## src/rtl/reservoir_input_masker.sv

```systemverilog
// Time-multiplexes each input sample across VIRTUAL_NODES virtual nodes by
// multiplying it with a per-node signed mask and streaming one value per clock.
module reservoir_input_masker #(
    parameter int VIRTUAL_NODES  = 10,
    parameter int DATA_WIDTH     = 32,
    parameter int MASK_WIDTH     = 16,
    parameter int MASK_FRAC_BITS = 14,
    parameter int NODE_IDX_WIDTH = $clog2(VIRTUAL_NODES)
) (
    input  logic                             S_AXI_ACLK,
    input  logic                             S_AXI_ARESETN,
    input  logic                             en,
    input  logic                             mask_wen,
    input  logic        [NODE_IDX_WIDTH-1:0] mask_waddr,
    input  logic signed [MASK_WIDTH-1:0]     mask_wdata,
    input  logic                             sample_valid,
    output logic                             sample_ready,
    input  logic signed [DATA_WIDTH-1:0]     sample_data,
    output logic signed [DATA_WIDTH-1:0]     dout,
    output logic                             dout_valid,
    output logic        [NODE_IDX_WIDTH-1:0] node_idx,
    output logic                             sample_done,
    output logic                             busy
);

    localparam int PROD_WIDTH = DATA_WIDTH + MASK_WIDTH;
    localparam logic [NODE_IDX_WIDTH-1:0] LAST_NODE = NODE_IDX_WIDTH'(VIRTUAL_NODES - 1);

    typedef enum logic {
        IDLE,
        RUN
    } state_t;

    state_t                       state;
    state_t                       state_next;
    logic    [NODE_IDX_WIDTH-1:0] cnt;
    logic    [NODE_IDX_WIDTH-1:0] cnt_next;
    logic                         load_sample;
    logic                         issue_p0;
    logic                         accept;
    logic                         mask_accept;
    logic signed [DATA_WIDTH-1:0] sample_q;
    logic signed [MASK_WIDTH-1:0] mask_mem [VIRTUAL_NODES];
    logic signed [MASK_WIDTH-1:0] mask_p0;
    logic signed [PROD_WIDTH-1:0] prod_p0;

    logic                         vld_p1;
    logic signed [PROD_WIDTH-1:0] prod_p1;
    logic    [NODE_IDX_WIDTH-1:0] idx_p1;

    logic                         vld_p2;
    logic                         done_p2;

    // Floor division by 2^MASK_FRAC_BITS (arithmetic shift rounds toward -inf).
    function automatic logic signed [PROD_WIDTH-1:0] floor_shift(
        input logic signed [PROD_WIDTH-1:0] p
    );
        return p >>> MASK_FRAC_BITS;
    endfunction

    function automatic logic signed [DATA_WIDTH-1:0] saturate(
        input logic signed [PROD_WIDTH-1:0] v
    );
        logic [PROD_WIDTH-DATA_WIDTH:0] hi;
        hi = v[PROD_WIDTH-1:DATA_WIDTH-1];
        if ((&hi) || (~|hi)) begin
            return v[DATA_WIDTH-1:0];
        end else if (v[PROD_WIDTH-1]) begin
            return {1'b1, {(DATA_WIDTH-1){1'b0}}};
        end else begin
            return {1'b0, {(DATA_WIDTH-1){1'b1}}};
        end
    endfunction

    // Ready in IDLE, or on the last-node cycle of RUN so samples can chain without a bubble.
    assign sample_ready = S_AXI_ARESETN && en &&
                          ((state == IDLE) || ((state == RUN) && (cnt == LAST_NODE)));
    assign accept       = sample_valid && sample_ready;
    assign busy         = accept || (state == RUN) || vld_p1 || vld_p2;
    assign mask_accept  = mask_wen && !busy && (mask_waddr <= LAST_NODE);

    always_comb begin
        state_next  = state;
        cnt_next    = cnt;
        load_sample = 1'b0;
        issue_p0    = 1'b0;
        case (state)
            IDLE: begin
                if (accept) begin
                    state_next  = RUN;
                    cnt_next    = '0;
                    load_sample = 1'b1;
                end
            end
            RUN: begin
                if (en) begin
                    issue_p0 = 1'b1;
                    if (cnt == LAST_NODE) begin
                        if (accept) begin
                            cnt_next    = '0;
                            load_sample = 1'b1;
                        end else begin
                            state_next = IDLE;
                        end
                    end else begin
                        cnt_next = cnt + NODE_IDX_WIDTH'(1);
                    end
                end
            end
            default: begin
                state_next = IDLE;
            end
        endcase
    end

    always_ff @(posedge S_AXI_ACLK) begin
        if (!S_AXI_ARESETN) begin
            state <= IDLE;
            cnt   <= '0;
        end else begin
            state <= state_next;
            cnt   <= cnt_next;
        end
    end

    always_ff @(posedge S_AXI_ACLK) begin
        if (load_sample) begin
            sample_q <= sample_data;
        end
    end

    always_ff @(posedge S_AXI_ACLK) begin
        if (!S_AXI_ARESETN) begin
            for (int i = 0; i < VIRTUAL_NODES; i++) begin
                mask_mem[i] <= '0;
            end
        end else if (mask_accept) begin
            mask_mem[mask_waddr] <= mask_wdata;
        end
    end

    // Stage 0: node issue, mask lookup and full-precision product
    assign mask_p0 = mask_mem[cnt];
    assign prod_p0 = $signed({{MASK_WIDTH{sample_q[DATA_WIDTH-1]}}, sample_q}) *
                     $signed({{DATA_WIDTH{mask_p0[MASK_WIDTH-1]}}, mask_p0});

    // Stage 1: registered product
    always_ff @(posedge S_AXI_ACLK) begin
        if (!S_AXI_ARESETN) begin
            vld_p1 <= 1'b0;
        end else if (en) begin
            vld_p1 <= issue_p0;
        end
    end

    always_ff @(posedge S_AXI_ACLK) begin
        if (en && issue_p0) begin
            prod_p1 <= prod_p0;
            idx_p1  <= cnt;
        end
    end

    // Stage 2: scale, saturate and present; dout holds between valid beats
    always_ff @(posedge S_AXI_ACLK) begin
        if (!S_AXI_ARESETN) begin
            vld_p2   <= 1'b0;
            done_p2  <= 1'b0;
            dout     <= '0;
            node_idx <= '0;
        end else if (en) begin
            vld_p2  <= vld_p1;
            done_p2 <= vld_p1 && (idx_p1 == LAST_NODE);
            if (vld_p1) begin
                dout     <= saturate(floor_shift(prod_p1));
                node_idx <= idx_p1;
            end
        end
    end

    // A beat held during a stall is presented once en returns.
    assign dout_valid  = vld_p2 && en;
    assign sample_done = done_p2 && en;

endmodule

```

## config.mk

```make
export PLATFORM = asap7
export DESIGN_NAME = reservoir_input_masker
export DESIGN_NICKNAME = d
export VERILOG_FILES = /design/src/rtl/reservoir_input_masker.sv
export SDC_FILE = /design/constraint.sdc
export NUM_CORES = 2
export LEC_CHECK = 0
export BUFFER_PORTS_ARGS = -buffer_cell BUFx4_ASAP7_75t_R
export CAP_MARGIN = 25
export CORE_AREA = 1.2 1.2 34.5 34.7
export CORNER = WC
export CTS_BUF_LIST = BUFx8_ASAP7_75t_R
export CTS_CLUSTER_DIAMETER = 25
export DETAILED_ROUTE_END_ITERATION = 7
export DIE_AREA = 0 0 35.7 35.9
export PLACE_DENSITY = 0.61
export SETUP_SLACK_MARGIN = 5.0
export SYNTH_ARGS = -nofsm -noshare
export SYNTH_HDL_FRONTEND = slang
export SYNTH_SLANG_ARGS = --single-unit
```

## constraint.sdc

```tcl
# times in ps, capacitances in fF
create_clock -name S_AXI_ACLK -period 4600 [get_ports S_AXI_ACLK]
set_clock_uncertainty 15 [all_clocks]
set_input_delay 230 -clock S_AXI_ACLK [delete_from_list [all_inputs] [get_ports S_AXI_ACLK]]
set_output_delay 230 -clock S_AXI_ACLK [all_outputs]
set_load 5 [all_outputs]
```

==> flow_summary.ini <==
[timing]
slew_viol_final = 0
tns_ps = 0
finalHoldViolCount = 0
rsz0062_at_grt = false
min_period_ps = 2113
fmax_ghz = 0.473
worst_slew_pin_slew_ps = 286
setup_violations = 0
final.period_utilization_pct = 45.9
slew_headroom_pct = 10.6

[clock_network]
htree_levels = 2
cts.sinks = 278
cts_made_buffers = 39
clkTransAtPathRegs_ps = 21
clk_latency_ps = 130
cts_tree = built
cts_hold_buffers = 0
cts-root-buf = BUFx8
clockBufferDepth = 3
postCtsSetupBuffers = 0
cts_resized = 0

[yosys]
synth_fa_ha_area_share_pct = 23.4
postSynthAreaPerCell_sq_um = 0.110
ys_types = 43
synth_compound_area_share_pct = 14.0
synth_common_cells = INVx1 (1005), NOR2x1 (567), FAx1 (454)
synth-main-ff-cell = DFFHQNx1
syn_inst = 4010
yosysMostFrequentCell = INVx1
synth-simple-area-share_pct = 23.6
yosys_register_bits = 278
yosys.area.top_type = FAx1
yosysWarnings = 3
seq_area_frac_synth_pct = 18.4
async_flop_share_pct = 0
synth.cell_area_sq_um = 441
synth_comb_area_leader = simple AND/OR/NAND/NOR gates
synth_xor_area_share_pct = 5.79
yosys.area.top_type_share_pct = 21.0
yosys-top-cells-area = FAx1 (21%), DFFHQNx1 (18%), NOR2x1 (11%)
synth_nets = 4521

[placed_design]
place_area_sq_um = 443
gp_congestion = 0.610
place_hpwl_um = 7730
port_buffers = 96

[critical_path]
worstSetupEndpointType = register
crit_slowest_cell = DFFHQNx3
r2r_end = prod_p1[47]$_DFFE_PP_
worstSetupPathType = register to register
worstSetupStartpointType = register
crit_top_cell = MAJx2
worstPathMaxFanout = 53
critPathRequiredTime_ps = 4698
rr_worst_depth = 31
critPathMaxStageDelay_ps = 174
reg2reg_slack_ps = 2487
critical_path_arrival_ps = 2211

[min_path]
hold_path_class = register to register
hold_depth = 1
hold_end = idx_p1[2]$_DFFE_PP_
hold_start = idx_p1[2]$_DFFE_PP_

[floorplan]
start_util_pct = 39.9
die_h_um = 35.9
rows = 123
die_x_um = 35.7
io-pin-count = 97
die-area_sq_um = 1280
coreArea_sq_um = 1100

[route]
viasPerCell = 7.16
firstDrtPassIters = 7
drc = 0
wl_per_cell_um = 2.36
vias = 30613
ant_nets = 0
routed_wl_um = 10100
drt-initial-drc-count = 798

[power]
vdd_drop_max_mv = 0.284
p_sw_mw = 0.113
power_density_nw_per_um2 = 595
p_seq_share_pct = 26.7
netSwitchingFraction_pct = 42.1
clkPwrFrac_pct = 18.2
pwr-share-comb_pct = 55.1
leakage_nw = 5700
power.internal_mw = 0.150

[grt]
track_usage_pct = 9.66
grt_max_degree = 85
overflow = 0
grt_pass1_vias = 28322
grt_pass1_wl_um = 15700

[flow_run]
drv_cap = 0

[finish]
drive_above_1_share_pct = 21.4
area_delta_synth_final_pct = 2.80
final_cell_area_sq_um = 453
diodes = 0
utilization_pct = 41.1
nets = 4448

[outcome]
run_status = finished, final reports clean
## power groups by stage
stage | Sequential [mW] | Clock (mW) | Combinational [mW]
global placement | 0.0740 | 0 | 0.148
global route | 0.0725 | 0.0522 | 0.156
finish | 0.0720 | 0.0490 | 0.149
CTS | 0.0722 | 0.0500 | 0.149
floorplan | 0.0729 | 0 | 0.131
detailed placement | 0.0740 | 0 | 0.149
## worst max-delay path: cells and delay by family, from the launching register on
kind	cells	cell delay [ps]
fa+ha+maj	10	685
buf+inv	6	444
compound gates	8	412
simple gates	6	279
flops	1	174
xor+xnor	1	64
## cell type report
| cell class | instances | area [sq um] |
|---|---|---|
| Clock buffer | 45 | 7.87 |
| Clock inverter | 24 | 1.57 |
| Fill cell | 5731 | 650 |
| Inverter | 1007 | 44.1 |
| Multi-Input combinational cell | 2450 | 294 |
| Sequential cell | 278 | 81.1 |
| Tap cell | 308 | 8.98 |
| Timing Repair Buffer | 161 | 14.9 |
## kinds of logic after synthesis
| kind of cell | after synthesis |
|---|---|
| XOR/XNOR | 159 |
| AO/OA/AOI/OAI | 584 |
| buffers and inverters | 1282 |
| AND/OR/NAND/NOR | 1174 |
| adder cells (fa/ha/maj) | 533 |
| flip-flops | 278 |
## cell usage in the layout, fill, tap and decap left out, types with 66 or more instances in the layout
cell type	synthesis	layout
AND3x1	196	196
AND2x2	108	108
OA21x2	103	103
AO21x1	266	266
BUFx4	0	95
XNOR2x2	75	75
OR2x2	67	67
NOR2x1	567	567
DFFHQNx1	278	277
XOR2x2	84	84
OR3x1	66	66
MAJx2	79	79
NAND2x1	123	123
OA211x2	91	91
FAx1	454	454
INVx1	1005	1020
## worst max-delay path by stage
stage,startpoint,to,slack [ps],depth (start not counted)
3_5_place_dp,register,prod_p1[47]$_DFFE_PP_,2513,31
5_1_grt,register,prod_p1[46]$_DFFE_PP_,2416,28
4_1_cts,register,prod_p1[47]$_DFFE_PP_,2500,31
3_3_place_gp,register,prod_p1[47]$_DFFE_PP_,2525,31
2_1_floorplan,register,prod_p1[47]$_DFFE_PP_,2679,36
6_report,register,prod_p1[47]$_DFFE_PP_,2487,31
## state kept, by name (all words and copies together), names as in the netlist, named ones only
| signal | count |
|---|---|
| state | 1 |
| cnt | 4 |
| mask_mem | 160 |
| idx_p1 | 4 |
| node_idx | 4 |
| vld_p1 | 1 |
| done_p2 | 1 |
| vld_p2 | 1 |
| prod_p1 | 34 |
| sample_q | 32 |
| dout | 32 |
## per-stage QoR
step	hold slack (ps)	power [mW]	setup WS, ps	instances
2_1_floorplan	68.3	0.204	2679	4010
3_3_place_gp	73.7	0.222	2525	4204
3_5_place_dp	74.2	0.223	2513	4204
4_1_cts	74.8	0.271	2500	4273
5_1_grt	79.5	0.280	2416	4273
6_report	74.1	0.270	2487	4273
## metal layers
layer / track usage, % / wire, um / vias to the layer above
M1: - / - / 10925
M2: 23.5 / 3830 / 17694
M3: 19.7 / 4990 / 1805
M4: 1.93 / 995 / 189
M5: 1.85 / 286 / 0
M6: 0 / 0 / 0
M7: 0 / 0 / -
No activity file was read; power rests on OpenSTA's default activity.
